`src/rtl/wb_bus_arbiter.sv`:
```
// Two-master Wishbone arbiter: one grant per bus tenure, alternating on contention,
// with an optional stalled-strobe timeout that aborts the tenure and pulses err.
module wb_bus_arbiter #(
  parameter int TIMEOUT_CYCLES = 255
) (
  input  logic        clk_i,
  input  logic        rst_i,
  input  logic [31:0] m0_adr_i,
  input  logic [31:0] m0_dat_i,
  input  logic        m0_we_i,
  input  logic [3:0]  m0_sel_i,
  input  logic        m0_stb_i,
  input  logic        m0_cyc_i,
  output logic [31:0] m0_dat_o,
  output logic        m0_ack_o,
  output logic        m0_err_o,
  input  logic [31:0] m1_adr_i,
  input  logic [31:0] m1_dat_i,
  input  logic        m1_we_i,
  input  logic [3:0]  m1_sel_i,
  input  logic        m1_stb_i,
  input  logic        m1_cyc_i,
  output logic [31:0] m1_dat_o,
  output logic        m1_ack_o,
  output logic        m1_err_o,
  output logic [31:0] wb_adr_o,
  output logic [31:0] wb_dat_o,
  output logic        wb_we_o,
  output logic [3:0]  wb_sel_o,
  output logic        wb_stb_o,
  output logic        wb_cyc_o,
  input  logic [31:0] wb_dat_i,
  input  logic        wb_ack_i,
  output logic        grant_o
);

  localparam int CW = (TIMEOUT_CYCLES > 0) ? $clog2(TIMEOUT_CYCLES + 1) : 1;
  localparam logic [CW-1:0] LAST = CW'((TIMEOUT_CYCLES > 0) ? TIMEOUT_CYCLES - 1 : 0);

  typedef enum logic [1:0] {IDLE, BUSY, ABORT} state_t;

  state_t        r_state;
  logic          r_grant;
  logic [CW-1:0] r_cnt;

  logic w_busy;
  logic w_g_cyc;
  logic w_g_stb;
  logic w_timeout;

  assign w_busy  = (r_state == BUSY);
  assign w_g_cyc = r_grant ? m1_cyc_i : m0_cyc_i;
  assign w_g_stb = r_grant ? m1_stb_i : m0_stb_i;

  // Bus outputs follow the granted master only while a tenure is live.
  always_comb begin
    wb_adr_o = '0;
    wb_dat_o = '0;
    wb_we_o  = 1'b0;
    wb_sel_o = '0;
    wb_stb_o = 1'b0;
    wb_cyc_o = 1'b0;
    if (w_busy) begin
      wb_adr_o = r_grant ? m1_adr_i : m0_adr_i;
      wb_dat_o = r_grant ? m1_dat_i : m0_dat_i;
      wb_we_o  = r_grant ? m1_we_i  : m0_we_i;
      wb_sel_o = r_grant ? m1_sel_i : m0_sel_i;
      wb_stb_o = w_g_stb;
      wb_cyc_o = w_g_cyc;
    end
  end

  // Timeout never fires together with ack, so ack and err stay mutually exclusive.
  assign w_timeout = (TIMEOUT_CYCLES > 0) && wb_stb_o && !wb_ack_i && (r_cnt == LAST);

  assign m0_ack_o = w_busy & ~r_grant & wb_ack_i;
  assign m1_ack_o = w_busy &  r_grant & wb_ack_i;
  assign m0_err_o = w_timeout & ~r_grant;
  assign m1_err_o = w_timeout &  r_grant;
  assign m0_dat_o = wb_dat_i;
  assign m1_dat_o = wb_dat_i;
  assign grant_o  = r_grant;

  always_ff @(posedge clk_i or posedge rst_i) begin
    if (rst_i) begin
      r_state <= IDLE;
      r_grant <= 1'b1;
      r_cnt   <= '0;
    end else begin
      case (r_state)
        IDLE: begin
          r_cnt <= '0;
          if (m0_cyc_i || m1_cyc_i) begin
            r_state <= BUSY;
            r_grant <= (m0_cyc_i && m1_cyc_i) ? ~r_grant : m1_cyc_i;
          end
        end
        BUSY: begin
          if (TIMEOUT_CYCLES == 0 || wb_ack_i || !wb_stb_o)
            r_cnt <= '0;
          else
            r_cnt <= r_cnt + CW'(1);
          if (!w_g_cyc)
            r_state <= IDLE;
          else if (w_timeout)
            r_state <= ABORT;
        end
        ABORT: begin
          r_cnt <= '0;
          if (!w_g_cyc)
            r_state <= IDLE;
        end
        default: r_state <= IDLE;
      endcase
    end
  end

endmodule

```
`config.mk`:
```
export PLATFORM = ihp-sg13g2
export DESIGN_NAME = wb_bus_arbiter
export DESIGN_NICKNAME = d
export VERILOG_FILES = /design/src/rtl/wb_bus_arbiter.sv
export SDC_FILE = /design/constraint.sdc
export NUM_CORES = 1
export LEC_CHECK = 0
export ABC_AREA = 1
export BUFFER_PORTS_ARGS = -buffer_cell sg13g2_buf_4
export CAP_MARGIN = 20
export CORE_MARGIN = 24
export CORE_UTILIZATION = 36
export CTS_BUF_LIST = sg13g2_buf_4 sg13g2_buf_8
export DETAILED_ROUTE_END_ITERATION = 8
export GPL_ROUTABILITY_DRIVEN = 0
export PLACE_DENSITY = 0.95
export SETUP_SLACK_MARGIN = 0.1
export SYNTH_ARGS = -nofsm -noshare
export SYNTH_HDL_FRONTEND = slang
export SYNTH_SLANG_ARGS = --single-unit
export TNS_END_PERCENT = 50
```
`constraint.sdc`:
```
create_clock -name clk_i -period 1.9 [get_ports clk_i]
set_input_delay 0 -clock clk_i [delete_from_list [all_inputs] [get_ports clk_i]]
set_output_delay 0 -clock clk_i [all_outputs]
set_load 0.1 [all_outputs]
```
; ---- Yosys cells after proc, flatten, opt, wreduce, memory -nomap -nowiden
; Cells that the tools add are included.
[word_totals]
ff_bits = 11
[op_classes]
add_sub_neg = 1
eq_ne = 6
mux = 20
bitwise_logic = 7
n_reduce_logical = 12
[op_table]
columns = op, count
row1 = $mux W32, 4
row2 = $pmux W8 S2, 1
row3 = $add A8 B1 Y8 const B, 1
row4 = $eq A8 B8 Y1 const B, 1
row5 = $mux W2, 4
row6 = $mux W4, 2
row7 = $mux W8, 1
row8 = $mux W1, 7
row9 = $and A1 B1 Y1, 6
row10 = $pmux W2 S3, 1
row11 = $ne A2 B2 Y1 const B, 2
row12 = $logic_and A1 B1 Y1, 3
row13 = $ne A3 B2 Y1 const B, 1
row14 = $reduce_and A3 Y1, 1
row15 = $eq A2 B1 Y1 const B, 1
row16 = $eq A2 B2 Y1 const B, 1
row17 = $logic_not A1 Y1, 2
row18 = $logic_not A2 Y1, 1
row19 = $logic_or A1 B1 Y1, 2
row20 = $reduce_and A2 Y1, 1
row21 = $reduce_bool A2 Y1, 1
row22 = $reduce_or A2 Y1, 1
row23 = $not A1 Y1, 1

; ---- Depth between registers and ports, before layout
; Gate-level depths: netlist (run 1).
[logic_depth]
word_depth = 7
ltp_mapped = 8
depth_no_buf = 7

; ---- Least setup slack after synthesis (run 1)
; OpenSTA, ideal clock, no wires.
[synth_timing]
kind = flip-flop to output port
from = reg r_grant, in the netlist grant_o
to = out m0_err_o
arrival_ns = 1.810
slack_ns = 0.090
path_stages_with_launch = 6
n_path_buf = 0
path_cell_list = dfrbpq_1 inv_2 nand3_1 nand2_1 nand3_1 nor2_1
[synth_via]
elab_chain_len = 5
elab_cells_between_ends = 6
[synth_lines]
columns = item, line
row1 = from (decl), 43  ; logic r_grant;
row2 = from (signal assigned), 95  ; r_grant <= (m0_cyc_i && m1_cyc_i) ? ~r_grant : m1_cyc_i;
row3 = $mux W1, 53  ; assign w_g_stb = r_grant ? m1_stb_i : m0_stb_i;
row4 = $mux W1, 63  ; if (w_busy) begin
row5 = via wb_stb_o, 30  ; output logic wb_stb_o,
row6 = $logic_and A1 B1 Y1 (2 in series), 74  ; assign w_timeout = (TIMEOUT_CYCLES > 0) && wb_stb_o && !wb_ack_i && (r_cnt == LAST);
row7 = $and A1 B1 Y1, 78  ; assign m0_err_o = w_timeout & ~r_grant;
row8 = to (decl), 16  ; output logic m0_err_o,
; The timed path passes the listed nets, and every way through them passes these cells.

; ---- Final worst setup path (run 1)
[layout_timing]
from = reg r_state[0]
to = out wb_adr_o[20]
[layout_via]
elab_chain_len = 2
[layout_lines]
columns = item, line
row1 = from (decl), 42  ; state_t r_state;
row2 = from (signal assigned), 86  ; r_state <= IDLE;
row3 = from (signal assigned), 94  ; r_state <= BUSY;
row4 = from (signal assigned), 104  ; r_state <= IDLE;
row5 = $eq A2 B1 Y1, 51  ; assign w_busy = (r_state == BUSY);
row6 = $mux W32, 63
row7 = to (decl), 26  ; output logic [31:0] wb_adr_o,
; No other way between the ends.

==> out/metrics.cfg, run 1 <==
[outcome]
status=finished, final reports clean

[detailed_routing]
wirelength_mm=16.3
dr.pass1.iters=4
drt_iter0_drc=220
routed_via_density=5.10
num_vias=2753
wl_per_cell_um=30.3
remaining_drc_errors=0
drtAntennaViolNets=0

[finish]
fillCellCount=432
multiInputGateArea_mm2=0.00167
ff_latch_area_um2=539
drive_gt1_share_pct=43.0
nets=718
final_cell_mix=buf_4, nand2_1, inv_1
fin_area_mm2=0.00607
n_antenna_cell=0
final_common_cell=buf_4
stdcell_count=540
syn2layout_area_growth_pct=84.9

[worst_setup_path]
worst-endpoint-arrival_ps=1490
crit_path_start_kind=flop
crit_type=flop to output port
critPathCaptureType=output port
cp_slowest_cell=dfrbpq_1
rrSetupSlack_ps=870
crit-reg2reg-launch=r_state[0]$_DFFE_PP0P_
crit_required_ps=1900
critPathMaxStageDelay_ps=240
cpLargestDelayFamily=buffers and inverters
worstPathCellList=inv_4, nor2_2, nand2_1, buf_1, buf_1, o21ai_1, buf_4
r2r_cells=7
reg2reg_to=r_state[0]$_DFFE_PP0P_
worstPathBufferInverterCount=4
critical_path.most_common_cell=buf_1
critPathMaxFanout=8

[min_path]
hold_start=wb_dat_i[26]
holdPathEnd=m0_dat_o[26]
holdCritPathClass=input port to output port
holdPathStages=0

[sta]
finalSetupTns_ps=0
setup_viol=0
fin_crit_sh_pct=78.4
maxSlewViolCount=0
hold_viol_final=0
rsz0062_at_grt=no
worstMarginPinSlew_ps=207
drv_fanout=0
finalCriticalPeriod_ps=1490
relSlewSlack_pct=91.8
skew_ps=3.17
clock.fmax_mhz=672

[floorplanning]
dieArea_mm2=0.0206
nWellTaps=0
ios=317
die_h_um=143
rows=24
start_util_pct=38.1
core_area_mm2=0.00862
die_w_um=143

[synth]
netlist_top_cells_area=o21ai_1, nand2_1, dfrbpq_1
synth_area_mm2=0.00328
yosysWarnings=1
yosys.area.top_type=o21ai_1
yosysTopAreaCellShare_pct=19.3
ys_seq_area_share_pct=16.4
syn_avg_cell_area_um2=8.80
ys_ff_latch=11
netlist_instances=373
ys.flop_type=dfrbpq_1
syn_nets=550
synth_cell_types=23

[clock_tree]
clk_latency_ps=170
clock-sinks=11
clkSlewWorstSetupHoldPaths_ps=40
numCtsBuffers=3
htreeDepth=1
root_buffer=buf_4
cts_tree=done
clock_path_buffers=2
cts_resized=0
cts_post_setup_buffers_inserted=0
cts-hold-fix-buffers=0

[placed_design]
portBuffers=220
placed_area_mm2=0.00602
dp_hpwl_mm=15.3
post-place-cells=536

[global_routing]
grt_pass1_vias=2702
antenna_found_initial=0
grt_max_degree=9
grt_usage_pct=10.4
gr-total-overflow=0
grt_pass1_wl_mm=22.5

[power]
p_per_area_mw_per_mm2=795
p_leak_uw=0.225
ir_worst_vdd_mv=9.63

[run]
max_cap_violations=0

worst register-to-register path, stage delays in order (launching register included):
cell and delay [ps]:
dfrbpq_1 240, inv_4 40, nor2_2 100, nand3_1 120
nand2_1 90, nand3_1 180, nand3_1 90, nand2_1 50
cells by family (layout without fill, tap and decap cells):
kind of cell,Yosys count,in the layout,share of synthesized area [%]
xor+xnor,3,3,1.33
buf+inv,161,328,32.7
flops,11,11,16.4
simple gates,121,121,28.2
compound gates,77,77,21.3
metrics by stage:
| stage | hold slack [ps] | util, % | total power (uW) | worst slack (ps) |
|---|---|---|---|---|
| floorplan | 149 | - | 3720 | 90.2 |
| global placement | 0.537 | 69.8 | 4670 | 658 |
| detailed placement | 0.537 | 69.8 | 4730 | 604 |
| CTS | 0.537 | 70.4 | 4840 | 413 |
| global route | 0.986 | 70.4 | 5000 | 282 |
| finish | 0.111 | 70.4 | 4830 | 411 |
power by group:
| group | internal (uW) | switching (uW) |
|---|---|---|
| combinational | 1060 | 3280 |
| clock | 59.6 | 48.2 |
| sequential | 357 | 28.1 |
synth_stat cells, drive strengths merged, types with 2 or more instances:
cell type and n:
dfrbpq 11, nand2 88, buf 79, nor3 6, nand2b 3, a21oi 6
o21ai 70, nor2 17, nor2b 2, xnor2 2, inv 82, nand3 4
worst max path at each step:
stage | start | endpoint | slack [ps] | cells past startpoint
global route | r_state[0]$_DFFE_PP0P_ | wb_adr_o[15] | 280 | 10
finish | r_state[0]$_DFFE_PP0P_ | wb_adr_o[20] | 410 | 7
detailed placement | r_state[0]$_DFFE_PP0P_ | wb_dat_o[28] | 600 | 7
global placement | r_state[0]$_DFFE_PP0P_ | wb_dat_o[31] | 660 | 7
CTS | r_state[0]$_DFFE_PP0P_ | wb_adr_o[20] | 410 | 7
floorplan | grant_o$_DFFE_PP1P_ | m0_err_o | 90 | 5
registers in the layout, summed over array words and instances, names as in the netlist:
register,count
r_cnt,8
grant_o,1
r_state,2
per-layer routing:
layer | part of all wire, % | routed length (um) | up-vias | GRT usage, %
Metal1 | - | - | 1398 | -
Metal2 | 53 | 8650 | 1236 | 27.1
Metal3 | 43 | 6950 | 117 | 15.0
Metal4 | 4.5 | 740 | 2 | 1.03
Metal5 | 0 | 0 | - | 0
final cells by class:
| cell class | count | area share [%] |
|---|---|---|
| clock buffer | 3 | 0.717 |
| multi-input combinational | 201 | 27.5 |
| clock inverter | 1 | 0.0897 |
| timing repair buffer | 242 | 55.3 |
| sequential | 11 | 8.88 |
| inverter | 82 | 7.50 |
Power figures use the tool's default switching activity.
==> run 2: changes to the inputs <==
Settings changed: ABC_AREA 1 to 0, CORE_UTILIZATION 36 to 29, PLACE_DENSITY 0.95 to 0.92.
Clock period 1.9 ns to 1.34 ns, I/O delays scaled along.
==> run 2 against run 1 <==
- worst hold slack about the same
- routed wire length up 4.3%
- sequential cell count unchanged
- critical endpoint is now wb_dat_o[9]
- largest cell class unchanged
==> out/metrics.cfg, run 2 <==
[clock_tree]
cts_tree=done
clk_latency_ps=170  ; about the same
cts-hold-fix-buffers=0  ; unchanged
clock_path_buffers=2  ; unchanged
clock-sinks=11  ; unchanged
root_buffer=buf_4
numCtsBuffers=3  ; unchanged
htreeDepth=1  ; unchanged
clkSlewWorstSetupHoldPaths_ps=40  ; about the same

[worst_setup_path]
critPathCaptureType=output port
crit_path_start_kind=flop
crit_type=flop to output port
critPathMaxFanout=7  ; -1
crit_required_ps=1340  ; -560 ps
worst-endpoint-arrival_ps=1270  ; -220 ps

[synth]
ys.flop_type=dfrbpq_1
ys_ff_latch=11  ; unchanged
synth_cell_types=23  ; unchanged
yosysTopAreaCellShare_pct=24.8  ; +5.5 points
synthTopCellsByCount=inv_1, a22oi_1, buf_1
netlist_top_cells_area=a22oi_1, dfrbpq_1, buf_1
ys_seq_area_share_pct=17.4  ; +0.95 points
netlist_instances=294  ; -21%
syn_avg_cell_area_um2=10.6  ; +20%
yosysMostFrequentCell=inv_1
yosysWarnings=1  ; unchanged
synth_area_mm2=0.00311  ; -5.4%
yosys.area.top_type=a22oi_1
syn_nets=471  ; -14%

[global_routing]
grtUsagemetal2_pct=22.8  ; -4.3 points
grt_usage_pct=8.98  ; -1.4 points
antenna_found_initial=0  ; unchanged
gr-total-overflow=0  ; unchanged
use_metal4_pct=0.155  ; -0.88 points
grt.busiest_layer=Metal2
grt_max_degree=9  ; unchanged
metal3_usage_pct=14.0  ; -1.1 points
grt_pass1_vias=2572  ; -4.8%
grt_pass1_wl_mm=22.7  ; +0.90%

[sta]
rsz0062_at_grt=yes
finalCriticalPeriod_ps=1270
drv_fanout=0  ; unchanged
setup_viol=0  ; unchanged
maxSlewViolCount=0  ; unchanged
hold_viol_final=0  ; unchanged
relSlewSlack_pct=87.2  ; -4.5 points
clock.fmax_mhz=787
finalSetupTns_ps=0  ; unchanged
skew_ps=4.40  ; +1.22 ps
whs_ps=0.102  ; -0.00902 ps
fin_crit_sh_pct=94.8
worstMarginPinSlew_ps=320  ; +114 ps

[detailed_routing]
wirelength_mm=17.0  ; +4.3%
dr.pass1.iters=4  ; unchanged
wl_per_cell_um=36.1  ; +19%
remaining_drc_errors=0  ; unchanged
drtAntennaViolNets=0  ; unchanged
routed_via_density=5.72  ; +12%
drt_iter0_drc=173  ; -21%
num_vias=2699  ; -2.0%

[floorplanning]
dieArea_mm2=0.0230  ; +11%
nWellTaps=0  ; unchanged
die_w_um=151  ; +5.6%
start_util_pct=30.6  ; -7.4 points
ios=317  ; unchanged
rows=26  ; +8.3%
die_h_um=151  ; +5.6%
core_area_mm2=0.0101  ; +18%

[power]
ir_worst_vdd_mv=10.2  ; +6.4%
p_per_area_mw_per_mm2=1100  ; +38%
p_leak_uw=0.328  ; +46%

[min_path]
holdCritPathClass=input port to output port

[run]
max_cap_violations=0  ; unchanged

[finish]
nets=650  ; -9.5%
syn2layout_area_growth_pct=103
stdcell_count=472  ; -13%
final_common_cell=buf_4
largest_reg_flops=8  ; unchanged
fillCellCount=501  ; +16%
drive_gt1_share_pct=54.2  ; +11 points
final_cell_mix=buf_4, inv_1, a22oi_1
top_register=r_cnt
n_antenna_cell=0  ; unchanged

[outcome]
status=finished, final reports clean

[placed_design]
post-place-cells=461  ; -14%
dp_hpwl_mm=14.0  ; -8.6%
portBuffers=220  ; unchanged

run 2: path summary, 6_finish.rpt:
kind | cells after the start | slack, ps | end | startpoint
setup / recovery | 7 | 70 | wb_dat_o[9] | r_state[1]$_DFFE_PP0P_
setup reg to reg | 6 | 230 | r_state[1]$_DFFE_PP0P_ | r_state[1]$_DFFE_PP0P_
hold reg to reg | 2 | 310 | r_cnt[0]$_DFFE_PP0P_ | r_state[0]$_DFFE_PP0P_
max in group asynchronous | 3 | 960 | r_cnt[6]$_DFFE_PP0P_ | rst_i
hold / removal | 0 | 0.1 | m0_dat_o[31] | wb_dat_i[31]
min in group asynchronous | 2 | 120 | r_cnt[0]$_DFFE_PP0P_ | rst_i
run 2: metal layers:
metal	routed length [um]	vias to the layer above	part of all wire (%)
Metal1	-	1269	-
Metal2	9000	1304	53
Metal3	7190	124	42
Metal4	839	2	4.9
Metal5	6	-	0.035
run 2: timing repair:
| item | CTS | global route |
|---|---|---|
| setup endpoints to repair | 67 | 63 |
| pin swaps | 0 | 3 |
| setup buffers | 1 | 6 |
| resized for setup | 35 | 40 |
| hold endpoints to repair | 0 | 0 |
run 2: worst max-delay path: stages (launching register included):
cell      delay [ps]
dfrbpq_1         180
nand2b_2         150
nor2_2           130
buf_4            140
buf_2            120
a22oi_1          120
inv_1             80
buf_4            180
run 2: metrics by stage:
stage | worst slack [ps] | cell area, um2 | total power, uW | utilization (%)
3_5_place_dp | 61.7 | 5710 | 6010 | 56.3
2_1_floorplan | 8.58 | 3120 | 5010 | -
6_report | 70.0 | 6320 | 6920 | 62.3
5_1_grt | 11.2 | 6320 | 7160 | 62.3
3_3_place_gp | 151 | 5710 | 5940 | 56.3
4_1_cts | 87.6 | 6030 | 6530 | 59.4
run 2: final cells by class:
class | instances | area, um2 | share of cell area (%)
clock inverters | 1 | 5.44 | 0.0862
repair buffers | 255 | 3970 | 62.9
flip-flops and latches | 11 | 543 | 8.59
clock buffers | 3 | 43.5 | 0.689
multi-input cells | 128 | 1350 | 21.3
inverters | 74 | 405 | 6.41
run 2: logic make-up (layout without fill, tap and decap cells):
kind of cell,count (synthesis),count (layout),share of synthesized area [%]
AO/OA/AOI/OAI,76,76,26.5
XOR/XNOR,7,7,3.27
buffers and inverters,155,333,40.1
flip-flops,11,11,17.4
AND/OR/NAND/NOR,45,45,12.8
run 2: power breakdown:
part	internal (uW)	switching [uW]	total, uW
clock	84.5	71.0	156
sequential	490	22.5	512
combinational	2040	4210	6260
total	2620	4310	6920
==> run 3: changes to the inputs <==
Settings changed: BUFFER_PORTS_ARGS -buffer_cell sg13g2_buf_4 to default, CORE_UTILIZATION 29 to 55, DONT_BUFFER_PORTS from default to 1, PLACE_DENSITY 0.92 to 0.85, TNS_END_PERCENT 50 to default.
==> run 3 against run 2 <==
- critical path depth down 3
- worst setup slack better by 53 ps
- sequential cell count unchanged
- global-route usage up 3.9 points
- critical endpoint is now grant_o$_DFFE_PP1P_
- sequential share of layout area up 3.5 points
- highest routed layer is now Metal4
- power up 1.7%
- clock power up 3%
==> out/metrics.cfg, run 3 (synthesized netlist as in run 2, its figures left out) <==
[detailed_routing]
remaining_drc_errors=0  ; unchanged
routed_via_density=6.86  ; +20%
wirelength_mm=15.3  ; -10%
wl_metal2_mm=7.36  ; -18%
wl_metal3_mm=7.10  ; -1.2%
drt_iter0_drc=193  ; +12%
dr.pass1.iters=4  ; unchanged
drtAntennaViolNets=0  ; unchanged
wl_per_cell_um=46.4  ; +29%
dr_wl_metal4_um=857  ; +2.1%
num_vias=2264  ; -16%

[clock_tree]
numCtsBuffers=3  ; unchanged
clock_path_buffers=2  ; unchanged
root_buffer=buf_4
clk_latency_ps=170  ; about the same
htreeDepth=1  ; unchanged
cts_tree=done
clock-sinks=11  ; unchanged
clkSlewWorstSetupHoldPaths_ps=50  ; about the same

[worst_setup_path]
cpLargestDelayFamily=buffers and inverters
reg2reg_to=grant_o$_DFFE_PP1P_
critPathMaxStageDelay_ps=410  ; +230 ps
worst-endpoint-arrival_ps=1280  ; about the same
crit_type=flop to flop
worstPathCellList=inv_2, buf_2, a22oi_1, dlygate4sd3_1
crit-reg2reg-launch=grant_o$_DFFE_PP1P_
worstPathBufferInverterCount=3  ; -1
crit_required_ps=1400  ; +60 ps
critPathMaxFanout=8  ; +1
cp_slowest_cell=dlygate4sd3_1
critPathCaptureType=flop
crit_path_start_kind=flop
r2r_cells=4  ; -2
rrSetupSlack_ps=120  ; -110 ps

[floorplanning]
ios=317  ; unchanged
die_w_um=123  ; -19%
dieArea_mm2=0.0152  ; -34%
nWellTaps=0  ; unchanged
die_h_um=123  ; -19%
rows=19  ; -27%
core_area_mm2=0.00538  ; -47%
start_util_pct=57.8  ; +27 points

[finish]
multiInputGateArea_mm2=0.00135  ; unchanged
ff_latch_area_um2=543  ; unchanged
syn2layout_area_growth_pct=44.7
final_common_cell=buf_8
top_register=r_cnt
drive_gt1_share_pct=33.0  ; -21 points
nets=508  ; -22%
largest_reg_flops=8  ; unchanged
finish.utilization_pct=83.6  ; +21 points
n_antenna_cell=0  ; unchanged
fillCellCount=178  ; -64%
stdcell_count=330  ; -30%
final_cell_mix=buf_8, inv_1, a22oi_1

[sta]
hold_viol_final=0  ; unchanged
skew_ps=3.75  ; -0.641 ps
worstMarginPinSlew_ps=339  ; +18.3 ps
maxSlewViolCount=0  ; unchanged
clock.fmax_mhz=822  ; +4.4%
drv_fanout=0  ; unchanged
relSlewSlack_pct=86.5  ; -0.73 points
fin_crit_sh_pct=90.8  ; -4.0 points
rsz0062_at_grt=yes
finalCriticalPeriod_ps=1220  ; -53.2 ps
finalSetupTns_ps=0  ; unchanged
setup_viol=0  ; unchanged

[power]
p_leak_uw=0.125  ; -62%
p_per_area_mw_per_mm2=1570  ; +43%
ir_worst_vdd_mv=19.7  ; +93%

[run]
max_cap_violations=0  ; unchanged

[global_routing]
gr-total-overflow=0  ; unchanged
grt_max_degree=9  ; unchanged
metal3_usage_pct=21.3  ; +7.4 points
grt_usage_pct=12.8  ; +3.9 points
antenna_found_initial=0  ; unchanged
use_metal4_pct=0.511  ; +0.36 points
grtUsagemetal2_pct=30.6  ; +7.8 points
grt_pass1_vias=2053  ; -20%
grt.busiest_layer=Metal2
grt_pass1_wl_mm=20.4  ; -10%

[min_path]
holdCritPathClass=input port to output port
hold_start=wb_dat_i[30]
holdPathStages=0  ; unchanged
holdPathEnd=m0_dat_o[30]

[placed_design]
post-place-cells=316  ; -31%
dp_hpwl_mm=13.5  ; -3.7%
portBuffers=0  ; -100%

[outcome]
status=finished, final reports clean

-- run 3: what timing repair did --
| item | 4_1_cts | 5_1_grt |
|---|---|---|
| setup buffers | 2 | 4 |
| resized for setup | 17 | 24 |
| pin swaps | 0 | 2 |
| hold buffers | 4 | 0 |
| endpoints found under the hold margin | 3 | 0 |
| endpoints found under the setup margin | 64 | 56 |
-- run 3: area by class of cell --
cell class | instances | share of cell area (%)
flip-flops and latches | 11 | 12.1
inverters | 74 | 9.00
multi-input cells | 128 | 30.0
clock inverters | 1 | 0.121
clock buffers | 3 | 0.969
repair buffers | 113 | 47.8
-- run 3: worst max-delay path by stage --
stage	from	to	slack [ps]	depth (start not counted)
global placement	r_state[0]$_DFFE_PP0P_	wb_adr_o[22]	230	8
CTS	r_state[1]$_DFFE_PP0P_	wb_adr_o[22]	90	8
detailed placement	r_state[0]$_DFFE_PP0P_	wb_adr_o[22]	80	8
finish	grant_o$_DFFE_PP1P_	grant_o$_DFFE_PP1P_	120	4
floorplan	r_state[1]$_DFFE_PP0P_	m0_err_o	9	4
global route	r_state[1]$_DFFE_PP0P_	wb_dat_o[29]	30	7
-- run 3: routing by layer --
metal / share of wire, % / vias to the layer above
Metal3: 46 / 130
Metal5: 0 / -
Metal1: - / 982
Metal2: 48 / 1152
Metal4: 5.6 / 0
-- run 3: worst reg2reg max path, stage delays in order (launching register included) --
cell           delay (ps)
dfrbpq_2              240
inv_2                  60
buf_2                 250
a22oi_1               140
dlygate4sd3_1         410
-- run 3: per-stage QoR --
stage	hold WS (ps)	cell area (um2)	power (uW)	setup WS (ps)
3_3_place_gp	0.537	4170	6470	227
3_5_place_dp	0.537	4170	6600	76.7
5_1_grt	0.941	4490	7220	33.8
4_1_cts	0.537	4340	6850	93.4
6_report	0.0976	4490	7040	123
2_1_floorplan	114	3120	5010	8.58
-- run 3: report_power, final --
group / switching, uW / internal, uW
Combinational: 4230 / 2130
Clock: 76.1 / 84.7
Sequential: 32.7 / 490
